[config.mk]
export PLATFORM = ihp-sg13g2
export DESIGN_NAME = regfile_wr_arbiter_flat
export DESIGN_NICKNAME = d
export VERILOG_FILES = /design/src/rtl/regfile_wr_arbiter_pkg.sv /design/src/rtl/regfile_wr_arbiter_if.sv /design/src/rtl/regfile_wr_arbiter_rr_arb2.sv /design/src/rtl/regfile_wr_arbiter.sv /design/src/flat_wrapper.sv
export SDC_FILE = /design/constraint.sdc
export NUM_CORES = 1
export LEC_CHECK = 0
export BUFFER_PORTS_ARGS = -buffer_cell sg13g2_buf_2
export CORE_UTILIZATION = 41
export DETAILED_ROUTE_END_ITERATION = 16
export MAX_ROUTING_LAYER = Metal4
export PLACE_DENSITY = 0.83
export SETUP_SLACK_MARGIN = 0.4
export SYNTH_ARGS = -nofsm -noshare
export SYNTH_HDL_FRONTEND = slang
export SYNTH_SLANG_ARGS = --single-unit
[constraint.sdc]
create_clock -name clk -period 0.86 [get_ports clk]
set_input_delay 0.215 -clock clk [delete_from_list [all_inputs] [get_ports clk]]
set_output_delay 0.215 -clock clk [all_outputs]
set_load 0.01 [all_outputs]
[src/rtl/regfile_wr_arbiter_pkg.sv]
// Shared definitions for the register-file write-port arbiter.
//   - default data/address widths (match the regfile)
//   - REG_ZERO: address of the hard-wired zero register (writes dropped)
//   - SRC_A / SRC_B: bit positions of the two sources in req/gnt vectors
//   - pri_e: arbiter state, i.e. which source wins the next tie
//   - next_pri(): state update rule shared by the top-level FSM
package regfile_wr_arbiter_pkg;

    localparam int MEM_WIDTH_DEF  = 16;
    localparam int ADDR_WIDTH_DEF = 5;

    // Register 0 is architecturally zero; a write to it is accepted but dropped.
    localparam int REG_ZERO = 0;

    localparam int SRC_A = 0;
    localparam int SRC_B = 1;

    // PRI_A: last transfer went to B (or reset), so A wins a tie.
    // PRI_B: last transfer went to A, so B wins a tie.
    typedef enum logic {
        PRI_A = 1'b0,
        PRI_B = 1'b1
    } pri_e;

    // The preference only moves when something was actually granted; it
    // flips to the side that did not just win.
    function automatic pri_e next_pri(input logic [1:0] gnt, input pri_e cur);
        pri_e nxt;
        nxt = cur;
        if (gnt[SRC_A]) begin
            nxt = PRI_B;
        end else if (gnt[SRC_B]) begin
            nxt = PRI_A;
        end
        return nxt;
    endfunction

endpackage

[src/rtl/regfile_wr_arbiter_if.sv]
// Bus bundle between the two writeback sources, the arbiter and the regfile.
//
// Handshake: x_req/x_addr/x_data come from source x; x_gnt is the arbiter's
// combinational accept. A transfer happens at a posedge where x_req & x_gnt
// are both 1. A source keeps req/addr/data stable until granted, but may drop
// req without a grant (withdraw). stall=1 blocks all grants for that cycle.
//
// Write side: w_ena/w_addr/w_data drive the regfile write port (registered);
// fwd_* mirror them so readers can bypass the one-cycle write-visibility gap.
//
// Modports: master = sources + regfile side (drives requests, sees results),
//           slave  = the arbiter.
interface regfile_wr_arbiter_if
    import regfile_wr_arbiter_pkg::*;
#(
    parameter int MEM_WIDTH  = MEM_WIDTH_DEF,
    parameter int ADDR_WIDTH = ADDR_WIDTH_DEF
) ();

    logic                  a_req;
    logic [ADDR_WIDTH-1:0] a_addr;
    logic [MEM_WIDTH-1:0]  a_data;
    logic                  a_gnt;

    logic                  b_req;
    logic [ADDR_WIDTH-1:0] b_addr;
    logic [MEM_WIDTH-1:0]  b_data;
    logic                  b_gnt;

    logic                  stall;

    logic                  w_ena;
    logic [ADDR_WIDTH-1:0] w_addr;
    logic [MEM_WIDTH-1:0]  w_data;

    logic                  fwd_valid;
    logic [ADDR_WIDTH-1:0] fwd_addr;
    logic [MEM_WIDTH-1:0]  fwd_data;

    modport master (
        output a_req, a_addr, a_data,
        output b_req, b_addr, b_data,
        output stall,
        input  a_gnt, b_gnt,
        input  w_ena, w_addr, w_data,
        input  fwd_valid, fwd_addr, fwd_data
    );

    modport slave (
        input  a_req, a_addr, a_data,
        input  b_req, b_addr, b_data,
        input  stall,
        output a_gnt, b_gnt,
        output w_ena, w_addr, w_data,
        output fwd_valid, fwd_addr, fwd_data
    );

endinterface

[src/rtl/regfile_wr_arbiter_rr_arb2.sv]
// rr_arb2: two-way round-robin grant logic (purely combinational).
//   req[1:0]  in   request vector, bit SRC_A / SRC_B
//   pri       in   current preference (which side wins a tie)
//   gnt[1:0]  out  one-hot or zero; never both bits set
// A lone request is always granted; with both requesting, the preferred side
// wins. Masking (stall, reset) is done by the caller on req.
module rr_arb2
    import regfile_wr_arbiter_pkg::*;
(
    input  logic [1:0] req,
    input  pri_e       pri,
    output logic [1:0] gnt
);

    always_comb begin
        gnt = 2'b00;
        case (req)
            2'b01:   gnt = 2'b01;
            2'b10:   gnt = 2'b10;
            2'b11:   gnt = (pri == PRI_A) ? 2'b01 : 2'b10;
            default: gnt = 2'b00;
        endcase
    end

endmodule

[src/rtl/regfile_wr_arbiter.sv]
// regfile_wr_arbiter: shares the single regfile write port between source A
// (ALU result) and source B (load return) with round-robin arbitration and a
// single registered write stage.
//   clk       in   clock, all state updates on posedge
//   rst_n     in   synchronous active-low reset
//   bus       slave modport: a_*/b_* requests and grants, stall,
//             w_* regfile write port, fwd_* in-flight write for bypass
//   dbg_pri   out  current arbiter state (PRI_A = A wins next tie)
// Latency: granted in cycle N -> w_ena high in cycle N+1.
module regfile_wr_arbiter
    import regfile_wr_arbiter_pkg::*;
#(
    parameter int MEM_WIDTH  = MEM_WIDTH_DEF,
    parameter int ADDR_WIDTH = ADDR_WIDTH_DEF
) (
    input  logic                 clk,
    input  logic                 rst_n,
    regfile_wr_arbiter_if.slave  bus,
    output pri_e                 dbg_pri
);

    // State and write stage
    pri_e                  pri_q,    pri_d;
    logic                  w_ena_q,  w_ena_d;
    logic [ADDR_WIDTH-1:0] w_addr_q, w_addr_d;
    logic [MEM_WIDTH-1:0]  w_data_q, w_data_d;

    logic [1:0]            req_eff;
    logic [1:0]            gnt;
    logic                  transfer;
    logic [ADDR_WIDTH-1:0] win_addr;
    logic [MEM_WIDTH-1:0]  win_data;

    // Grants are suppressed both while stalled and while reset is asserted,
    // so nothing is accepted on the reset edge itself.
    always_comb begin
        req_eff = {bus.b_req, bus.a_req} & {2{rst_n & ~bus.stall}};
    end

    rr_arb2 u_rr_arb2 (
        .req (req_eff),
        .pri (pri_q),
        .gnt (gnt)
    );

    always_comb begin
        transfer = gnt[SRC_A] | gnt[SRC_B];
        win_addr = gnt[SRC_B] ? bus.b_addr : bus.a_addr;
        win_data = gnt[SRC_B] ? bus.b_data : bus.a_data;
    end

    always_comb begin
        pri_d    = next_pri(gnt, pri_q);
        w_ena_d  = 1'b0;
        w_addr_d = w_addr_q;
        w_data_d = w_data_q;
        if (transfer) begin
            w_addr_d = win_addr;
            w_data_d = win_data;
            // r0 writes are granted (the source is released) but never reach
            // the regfile.
            w_ena_d  = (win_addr != ADDR_WIDTH'(REG_ZERO));
        end
    end

    // Single sequential block: FSM (pri) plus the registered write stage.
    // Reset cancels any write that was about to be presented.
    always_ff @(posedge clk) begin
        if (!rst_n) begin
            pri_q    <= PRI_A;
            w_ena_q  <= 1'b0;
            w_addr_q <= '0;
            w_data_q <= '0;
        end else begin
            pri_q    <= pri_d;
            w_ena_q  <= w_ena_d;
            w_addr_q <= w_addr_d;
            w_data_q <= w_data_d;
        end
    end

    assign bus.a_gnt     = gnt[SRC_A];
    assign bus.b_gnt     = gnt[SRC_B];
    assign bus.w_ena     = w_ena_q;
    assign bus.w_addr    = w_addr_q;
    assign bus.w_data    = w_data_q;
    assign bus.fwd_valid = w_ena_q;
    assign bus.fwd_addr  = w_addr_q;
    assign bus.fwd_data  = w_data_q;
    assign dbg_pri       = pri_q;

endmodule

[src/flat_wrapper.sv]
// flat-port wrapper written by rule: the top's interface ports become plain ports
module regfile_wr_arbiter_flat import regfile_wr_arbiter_pkg::*;
#(
    parameter int MEM_WIDTH  = MEM_WIDTH_DEF,
    parameter int ADDR_WIDTH = ADDR_WIDTH_DEF
)
  (clk, rst_n, dbg_pri, bus_a_req, bus_a_addr, bus_a_data, bus_b_req, bus_b_addr, bus_b_data, bus_stall, bus_a_gnt, bus_b_gnt, bus_w_ena, bus_w_addr, bus_w_data, bus_fwd_valid, bus_fwd_addr, bus_fwd_data);
  regfile_wr_arbiter_if #(.MEM_WIDTH(MEM_WIDTH), .ADDR_WIDTH(ADDR_WIDTH)) bus_i ();
  input  logic clk;
  input  logic rst_n;
  output pri_e dbg_pri;
  input wire logic [$bits(bus_i.a_req)-1:0] bus_a_req;
  input wire logic [$bits(bus_i.a_addr)-1:0] bus_a_addr;
  input wire logic [$bits(bus_i.a_data)-1:0] bus_a_data;
  input wire logic [$bits(bus_i.b_req)-1:0] bus_b_req;
  input wire logic [$bits(bus_i.b_addr)-1:0] bus_b_addr;
  input wire logic [$bits(bus_i.b_data)-1:0] bus_b_data;
  input wire logic [$bits(bus_i.stall)-1:0] bus_stall;
  output wire logic [$bits(bus_i.a_gnt)-1:0] bus_a_gnt;
  output wire logic [$bits(bus_i.b_gnt)-1:0] bus_b_gnt;
  output wire logic [$bits(bus_i.w_ena)-1:0] bus_w_ena;
  output wire logic [$bits(bus_i.w_addr)-1:0] bus_w_addr;
  output wire logic [$bits(bus_i.w_data)-1:0] bus_w_data;
  output wire logic [$bits(bus_i.fwd_valid)-1:0] bus_fwd_valid;
  output wire logic [$bits(bus_i.fwd_addr)-1:0] bus_fwd_addr;
  output wire logic [$bits(bus_i.fwd_data)-1:0] bus_fwd_data;
  assign bus_i.a_req = bus_a_req;
  assign bus_i.a_addr = bus_a_addr;
  assign bus_i.a_data = bus_a_data;
  assign bus_i.b_req = bus_b_req;
  assign bus_i.b_addr = bus_b_addr;
  assign bus_i.b_data = bus_b_data;
  assign bus_i.stall = bus_stall;
  assign bus_a_gnt = bus_i.a_gnt;
  assign bus_b_gnt = bus_i.b_gnt;
  assign bus_w_ena = bus_i.w_ena;
  assign bus_w_addr = bus_i.w_addr;
  assign bus_w_data = bus_i.w_data;
  assign bus_fwd_valid = bus_i.fwd_valid;
  assign bus_fwd_addr = bus_i.fwd_addr;
  assign bus_fwd_data = bus_i.fwd_data;
  regfile_wr_arbiter #(.MEM_WIDTH(MEM_WIDTH), .ADDR_WIDTH(ADDR_WIDTH)) u_core (.clk(clk), .rst_n(rst_n), .bus(bus_i), .dbg_pri(dbg_pri));
endmodule
---- Yosys cells after proc, flatten, opt, wreduce, memory -nomap -nowiden ----
Index checks and enable logic that the tools add are counted.
operators by class
  equal/unequal tests ..................... 3
  bitwise gates (word level) .............. 4
  mux-type cells .......................... 6
  reduce and logical (&&, ||, !) cells .... 3
operators by type and width
  kind                                            number
  2-to-1 mux 16 bit                               1
  case mux 2 bit (3 select lines)                 1
  2-to-1 mux 5 bit                                1
  nonzero test 5 bit                              1
  == test 2 bit (second input constant)           2
  bitwise AND 2 bit                               1
  == test 2 x 1 -> 1 bit (second input constant)  1
  2-to-1 mux 1 bit                                2
  2-to-1 mux 2 bit                                1
  AND reduction 2 bit                             1
  nonzero test 2 bit                              1
  bitwise AND 1 bit                               1
  inverter 1 bit                                  1
  OR 1 bit                                        1
word-level totals
  bits in registers ....................... 23
  input bits .............................. 47
  output and inout bits ................... 47
  logic and storage cells ................. 20

---- Depth between registers and ports, before layout ----
Gate-level depths: netlist of run 1.
  word-level depth ........................ 7
  depth in mapped cells ................... 8
  gate-level depth less buffers ........... 5

---- Hierarchy ----
Synthesis of run 1 repeated with hierarchy kept, for this count alone.
unflattened totals
  cells, all modules ...................... 158
  area, all modules ....................... 2554.7 sq um
modules (own cells, without submodules)
  module              area an instance (sq um)  instances  cells each  seq. area each (sq um)
  regfile_wr_arbiter  2522.0                    1          154         1126.7
  rr_arb2             32.7                      1          4           0.0

---- Least setup slack after synthesis of run 1 ----
OpenSTA, ideal clock, no wires.
  path type ............................... input -> register
  start ................................... input port rst_n
  end ..................................... register u_core.w_addr_q[0], in the netlist u_core.bus.fwd_addr[0]
  data required time ...................... 0.738 ns
  path buffers ............................ 3
  stages .................................. 8
  path slack .............................. -0.051 ns
  library setup time ...................... 0.122 ns
  arrival time ............................ 0.789 ns
  path through ............................ buf_8 nor2b_2 nand3_1 buf_4 inv_8 buf_16 a21oi_2 a21oi_2
on the way
  cells in the longest elaborated chain, start to end .. 5
  elaborated cells between the ends (all ways) .. 8
  classes of those cells .................. 3 x eq/ne; 2 x mux; 3 x bitwise
ends and longest elaborated chain
  item                                                     RTL line                                            RTL
  start, declared                                          flat_wrapper.sv:10                                  input logic rst_n;
  bitwise AND 1 bit *                                      regfile_wr_arbiter.sv:37                            req_eff = {bus.b_req, bus.a_req} & {2{rst_n & ~bus.stall}};
  bitwise AND 2 bit *                                      regfile_wr_arbiter.sv:37
  == test 2 bit or == test 2 x 1 -> 1 bit (tied branches)  regfile_wr_arbiter_rr_arb2.sv:17                    case (req)
  case mux 2 bit (3 select lines) *                        regfile_wr_arbiter_rr_arb2.sv:17
  named net bus_b_gnt                                      flat_wrapper.sv:20                                  output wire logic [$bits(bus_i.b_gnt)-1:0] bus_b_gnt;
  2-to-1 mux 5 bit or OR 1 bit (tied branches)             regfile_wr_arbiter.sv:48, regfile_wr_arbiter.sv:47
  end signal, assigned                                     regfile_wr_arbiter.sv:77                            w_addr_q <= w_addr_d;
  end, declared                                            regfile_wr_arbiter.sv:25                            logic [ADDR_WIDTH-1:0] w_addr_q, w_addr_d;
Mark *: on every way through the listed nets, which the timed path passes. The rest lies on a longest branch.
A chain may end at the register's enable or synchronous reset.

---- Final worst setup path of run 1 ----
  start ................................... register u_core.pri_q, in the netlist u_core.dbg_pri
  end ..................................... output port bus_a_gnt
on the way
  cells in the longest elaborated chain, start to end .. 2
ends and longest elaborated chain
  item                             RTL line                          RTL
  start, declared                  regfile_wr_arbiter.sv:23          pri_e pri_q, pri_d;
  start signal, assigned           regfile_wr_arbiter.sv:75          pri_q <= pri_d;
  2-to-1 mux 2 bit                 regfile_wr_arbiter_rr_arb2.sv:20  2'b11: gnt = (pri == PRI_A) ? 2'b01 : 2'b10;
  case mux 2 bit (3 select lines)  regfile_wr_arbiter_rr_arb2.sv:17
  end, declared                    flat_wrapper.sv:19                output wire logic [$bits(bus_i.a_gnt)-1:0] bus_a_gnt;
Every way passes these cells.

==> results.py, run 1 <==
metrics = {
    "outcome": {
        "violations": "negative setup slack",
        "outcome": "finished with violations",
    },
    "setup_path": {
        "cp_data_required_time_ns": 0.64,
        "slowest_stage": "dfrbpq_1",
        "regToRegSetupSlack_ns": -0.09,
        "path_common_cell": "buf_2",
        "setup.worst_path.start_class": "register",
        "crit_arrival_ns": 0.75,
        "worstPathCellList": "buf_1 > buf_2 > a21oi_2 > and2_1 > buf_2",
        "reg2reg_depth": 8,
        "slowest_delay_ns": 0.18,
        "crit_fanout": 3,
        "end_kind": "output pin",
        "timing.rr.end": "u_core.bus.fwd_data[0]",
        "path_class": "reg -> out",
        "reg2reg_from": "u_core.dbg_pri",
    },
    "routing": {
        "metal2Wirelength_um": 5110,
        "vias_per_cell": 5.27,
        "drtIter0Drc": 129,
        "num_vias": 1607,
        "drt_wl_total_um": 8370,
        "routedWlPerCell_um": 27.4,
        "drt-pass1-iter-count": 4,
        "detail-route-antenna-nets": 0,
        "route.metal3.wl_um": 2680,
        "drc": 0,
        "wl_metal4_um": 577,
    },
    "die": {
        "coreArea_sq_mm": 0.00599,
        "tap_cells": 0,
        "die_h_um": 115,
        "fp.dieW_um": 115,
        "row_count": 20,
        "die-area_sq_mm": 0.0132,
        "ios": 94,
        "initial_core_util_pct": 43.7,
    },
    "grt": {
        "grt_pass1_vias": 1569,
        "antenna_found_initial": 0,
        "grt_overflow": 0,
        "grt_start_max_net_pins": 9,
        "grt_pass1_wl_um": 11300,
        "gr-usage-all-layers_pct": 11.0,
    },
    "final_layout": {
        "layout_commonest_cell": "buf_2",
        "fillCellCount": 215,
        "num-nets-final": 352,
        "final_cell_mix": "54 x buf_2, 52 x buf_8, 39 x a21oi_2, 39 x buf_1, 23 x tiehi",
        "layout-drive-gt1-share_pct": 62.0,
        "diodes": 0,
        "syn2layout_area_growth_pct": 81.8,
    },
    "power_and_ir_drop": {
        "power_uw": 2720,
        "p_per_area_mw_per_mm2": 572,
        "power_leakage_uw": 0.145,
        "vdd_drop_max_uv": 7080,
    },
    "worst_hold_path": {
        "hold_path_depth": 3,
        "hold_class": "in -> reg",
        "hold-path-endpoint": "u_core.bus.fwd_data[8]",
        "hp-start": "bus_a_data[8]",
    },
    "place": {
        "gp_congestion": 0.668,
        "io_buffers": 93,
        "dp_slack_ns": -0.142,
        "hpwl_um": 5450,
    },
    "sta": {
        "setup_viol": 25,
        "layout_min_cycle_time_ns": 0.963,
        "max_freq_ghz": 1.04,
        "rsz0062_at_grt": "true",
        "hold_viol_final": 0,
        "skew_ns": 0.00425,
        "period_share_pct": 112,
        "worst_slew_pin_slew_ns": 0.190,
        "slew_headroom_pct": 92.4,
        "drv_fanout": 0,
        "final.setup.worst_slack_ns": -0.103,
        "maxSlewViolCount": 0,
    },
    "synthesis": {
        "syn_area_sq_mm": 0.00262,
        "ys_seq_elements": 23,
        "synth_cell_types": 23,
        "syn_inst": 159,
        "synth_area_per_cell_sq_um": 16.5,
        "seq_area_frac_synth_pct": 43.0,
        "yosys_warnings": 1,
    },
    "cts": {
        "cts_htree_levels": 2,
        "clock_sinks": 23,
        "clockRootBuffer": "buf_4",
        "ctsHoldBuffers": 0,
        "cts_max_path_buffers": 2,
        "cts_made_buffers": 5,
        "cts_tree": "done",
        "clk_pin_slew_worst_paths_ns": 0.04,
        "insertion_delay_ns": 0.19,
    },
    "flow_run": {
        "max-cap-violations": 0,
    },
}
[where the power goes]
part / switching, uW / internal (uW) / total, uW
Clock: 234 / 231 / 465
Combinational: 254 / 406 / 660
Sequential: 55.5 / 1540 / 1600
Total: 544 / 2180 / 2720
[through the flow]
stage | hold WS [ns] | instance area (sq um) | std cells | setup TNS [ns] | utilization (%)
CTS | 0.194 | 4670 | 298 | -2.01 | 77.9
finish | 0.201 | 4760 | 305 | -1.79 | 79.5
detailed placement | 0.336 | 3630 | 270 | -2.69 | 60.6
global placement | 0.333 | 3630 | 270 | -2.41 | 60.6
global route | 0.194 | 4760 | 305 | -3.17 | 79.5
floorplan | 0.316 | 2890 | 181 | -0.399 | -
[how the worst max path moves through the flow]
stage                         from                      end  slack [ns]
finish              u_core.dbg_pri                bus_a_gnt       -0.10
global route        u_core.dbg_pri   u_core.bus.fwd_data[0]       -0.16
CTS                 u_core.dbg_pri                bus_b_gnt       -0.11
detailed placement           rst_n  u_core.bus.fwd_data[11]       -0.14
global placement             rst_n   u_core.bus.fwd_data[1]       -0.11
floorplan                    rst_n   u_core.bus.fwd_addr[4]       -0.02
[state kept, by name, indices dropped and copies added (netlist names)]
signal and cells:
u_core.bus.fwd_data 16, u_core.bus.fwd_addr 5, u_core.bus.fwd_valid 1, u_core.dbg_pri 1
[Yosys cell counts]
master    number  area [sq um]
o21ai_1       21           191
nor2b_2        1          12.7
inv_8          1          18.1
a21oi_2       36           523
nand2b_1       2          18.1
buf_2          4          36.3
nand2b_2       1          14.5
nor2b_1        1          9.07
nor2_1         2          14.5
buf_16         2          90.7
tiehi          1          7.26
nand2_1       21           152
a21oi_1        7          63.5
and2_1         1          9.07
buf_4          3          43.5
nor3_2         2          32.7
nand3_1        1          9.07
or4_1          2          29.0
buf_1         24           174
a22oi_1        1          10.8
dfrbpq_1      23          1130
nor3_1         1          9.07
buf_8          1          23.6
[repair_timing]
action / CTS / global route
setup buffers: 21 / 7
resized for setup: 59 / 11
gates cloned: 0 / 0
endpoints found under the setup margin: 70 / 70
pin swaps: 6 / 2
[critical path: cells and delay by family, from the launching register on]
kind | cells | cell delay, ns
and+or+nand+nor | 1 | 0.09
AOI/OAI and AO/OA | 1 | 0.06
buffers and inverters | 3 | 0.22
DFF | 1 | 0.18
[cell type report]
class	instances	area (sq um)	area share, %
clock inverter	1	5.44	0.114
tie	23	167	3.51
clock buffer	6	79.8	1.68
sequential	23	1170	24.5
multi-input combinational	100	1140	23.9
timing repair buffer	151	2190	45.9
inverter	1	18.1	0.381
[logic make-up (layout without fill, tap and decap cells)]
group / after synthesis / count (layout) / share of synthesized area (%)
compound gates: 65 / 65 / 30.1
buf+inv: 35 / 159 / 14.8
flops: 23 / 23 / 43.0
other cells: 1 / 23 / 0.277
simple gates: 35 / 35 / 11.9
[per-layer routing]
metal,vias to the layer above,share of wire [%],track usage [%]
Metal1,809,-,-
Metal2,726,61,23.5
Metal3,72,32,9.76
Metal4,0,6.9,0.183
Metal5,-,0,-
Power figures use the tool's default switching activity.
==> run 2, diff against run 1 <==
- GPL_TIMING_DRIVEN: not set -> 0
==> results.py, run 2 (synthesized netlist as in run 1, its figures left out) <==
metrics = {
    "setup_path": {
        "crit_arrival_ns": 1.19,
        "cp_data_required_time_ns": 0.93,
        "crit_fanout": 8,
        "setup.worst_path.start_class": "register",
        "reg2reg_depth": 10,
        "reg2reg_from": "u_core.dbg_pri",
        "end_kind": "register",
        "timing.rr.end": "u_core.bus.fwd_data[7]",
        "path_class": "reg -> reg",
        "regToRegSetupSlack_ns": -0.26,
    },
    "routing": {
        "vias_per_cell": 5.67,
        "routedWlPerCell_um": 31.8,
        "num_vias": 1898,
        "detail-route-antenna-nets": 0,
        "drc": 0,
        "drt-pass1-iter-count": 4,
        "drtIter0Drc": 113,
        "drt_wl_total_um": 10600,
    },
    "sta": {
        "max_freq_ghz": 0.893,
        "worst_slew_pin_slew_ns": 0.285,
        "final.setup.worst_slack_ns": -0.259,
        "holdWs_ns": 0.178,
        "hold_viol_final": 0,
        "slew_headroom_pct": 88.6,
        "skew_ns": 0.0107,
        "maxSlewViolCount": 0,
        "period_share_pct": 130,
        "rsz0062_at_grt": "true",
        "setup_viol": 24,
        "drv_fanout": 0,
        "final.setup.tns_ns": -5.13,
        "layout_min_cycle_time_ns": 1.12,
    },
    "power_and_ir_drop": {
        "power_leakage_uw": 0.126,
        "vdd_drop_max_uv": 9510,
        "p_per_area_mw_per_mm2": 529,
    },
    "grt": {
        "antenna_found_initial": 0,
        "top_usage_layer": "Metal2",
        "gr-usage-metal4_pct": 0.586,
        "grt.metal3_usage_pct": 11.4,
        "grt_start_max_net_pins": 9,
        "grt_pass1_vias": 1773,
        "grtUsagemetal2_pct": 27.8,
        "grt_pass1_wl_um": 13100,
        "grt_overflow": 0,
        "gr-usage-all-layers_pct": 13.1,
    },
    "outcome": {
        "outcome": "finished with violations",
        "violations": "negative setup slack",
    },
    "cts": {
        "cts_htree_levels": 2,
        "insertion_delay_ns": 0.20,
        "clockRootBuffer": "buf_4",
        "cts_max_path_buffers": 2,
        "cts_tree": "done",
        "clock_sinks": 23,
        "clk_pin_slew_worst_paths_ns": 0.05,
        "cts_made_buffers": 5,
    },
    "worst_hold_path": {
        "hp-start": "rst_n",
        "hold_class": "in -> reg",
        "hold_path_depth": 3,
        "hold-path-endpoint": "u_core.bus.fwd_data[2]",
    },
    "die": {
        "ios": 94,
        "coreArea_sq_mm": 0.00599,
        "tap_cells": 0,
        "die_h_um": 115,
        "fp.dieW_um": 115,
        "initial_core_util_pct": 43.7,
        "row_count": 20,
        "die-area_sq_mm": 0.0132,
    },
    "flow_run": {
        "max-cap-violations": 0,
    },
    "final_layout": {
        "fin_cells": 335,
        "layout_commonest_cell": "buf_8",
        "diodes": 0,
        "syn2layout_area_growth_pct": 112,
        "final_cell_mix": "71 x buf_8, 61 x buf_2, 39 x buf_1",
        "largest_reg_flops": 16,
        "num-nets-final": 382,
        "layout-drive-gt1-share_pct": 68.7,
    },
    "place": {
        "gp_congestion": 0.674,
        "io_buffers": 92,
        "hpwl_um": 5670,
        "place_inst": 283,
    },
}
==> run 2: how the worst max path moves through the flow <==
stage	from	endpoint	depth (start not counted)
final	u_core.dbg_pri	u_core.bus.fwd_data[7]	10
after global routing	u_core.dbg_pri	bus_b_gnt	7
after CTS	u_core.dbg_pri	bus_b_gnt	7
after detailed placement	rst_n	bus_b_gnt	8
after global placement	bus_stall	u_core.bus.fwd_addr[0]	6
after floorplan	rst_n	u_core.bus.fwd_addr[4]	8
==> run 2: area by class of cell <==
cell class | instances | area (sq um)
repair buffers | 147 | 2280
multi-input cells | 100 | 1170
flip-flops and latches | 23 | 1170
plain buffers | 34 | 664
fillers | 127 | 437
tie cells | 23 | 167
clock buffers | 6 | 79.8
inverters | 1 | 18.1
clock inverters | 1 | 5.44
==> run 2: where the power goes <==
group	switching (uW)	total (uW)	internal [uW]
registers	50.3	1590	1540
clock network	246	477	231
logic	319	868	549
==> run 2: metrics by stage <==
step | utilization (%) | setup slack [ns] | cell area [sq um] | total power (uW)
2_1_floorplan | - | -0.0214 | 2890 | 1820
5_1_grt | 92.7 | -0.309 | 5550 | 3030
3_3_place_gp | 62.2 | -0.127 | 3720 | 2020
6_report | 92.7 | -0.259 | 5550 | 2940
4_1_cts | 84.7 | -0.202 | 5070 | 2760
3_5_place_dp | 63.4 | -0.398 | 3800 | 2040
==> run 2: repair_timing <==
action | in CTS | in global routing
resized for setup | 89 | 19
cloned | 0 | 0
endpoints found under the hold margin | 0 | 0
setup endpoints to repair | 70 | 70
setup buffers | 27 | 18
pin swaps | 6 | 2
hold buffers | 0 | 0
==> run 2: critical path: stages, from the launching register on <==
cell	delay [ns]
dfrbpq_2	0.19
nand2b_1	0.10
nand3_1	0.05
buf_4	0.11
buf_2	0.09
buf_8	0.07
buf_16	0.07
buf_8	0.07
buf_16	0.07
nand2_2	0.07
a21oi_2	0.08
==> run 2: routing by layer <==
| layer | share of wire, % | wire length [um] | vias to the layer above |
|---|---|---|---|
| Metal1 | - | - | 870 |
| Metal2 | 58 | 6140 | 918 |
| Metal3 | 34 | 3580 | 110 |
| Metal4 | 8.6 | 916 | 0 |
| Metal5 | 0 | 0 | - |
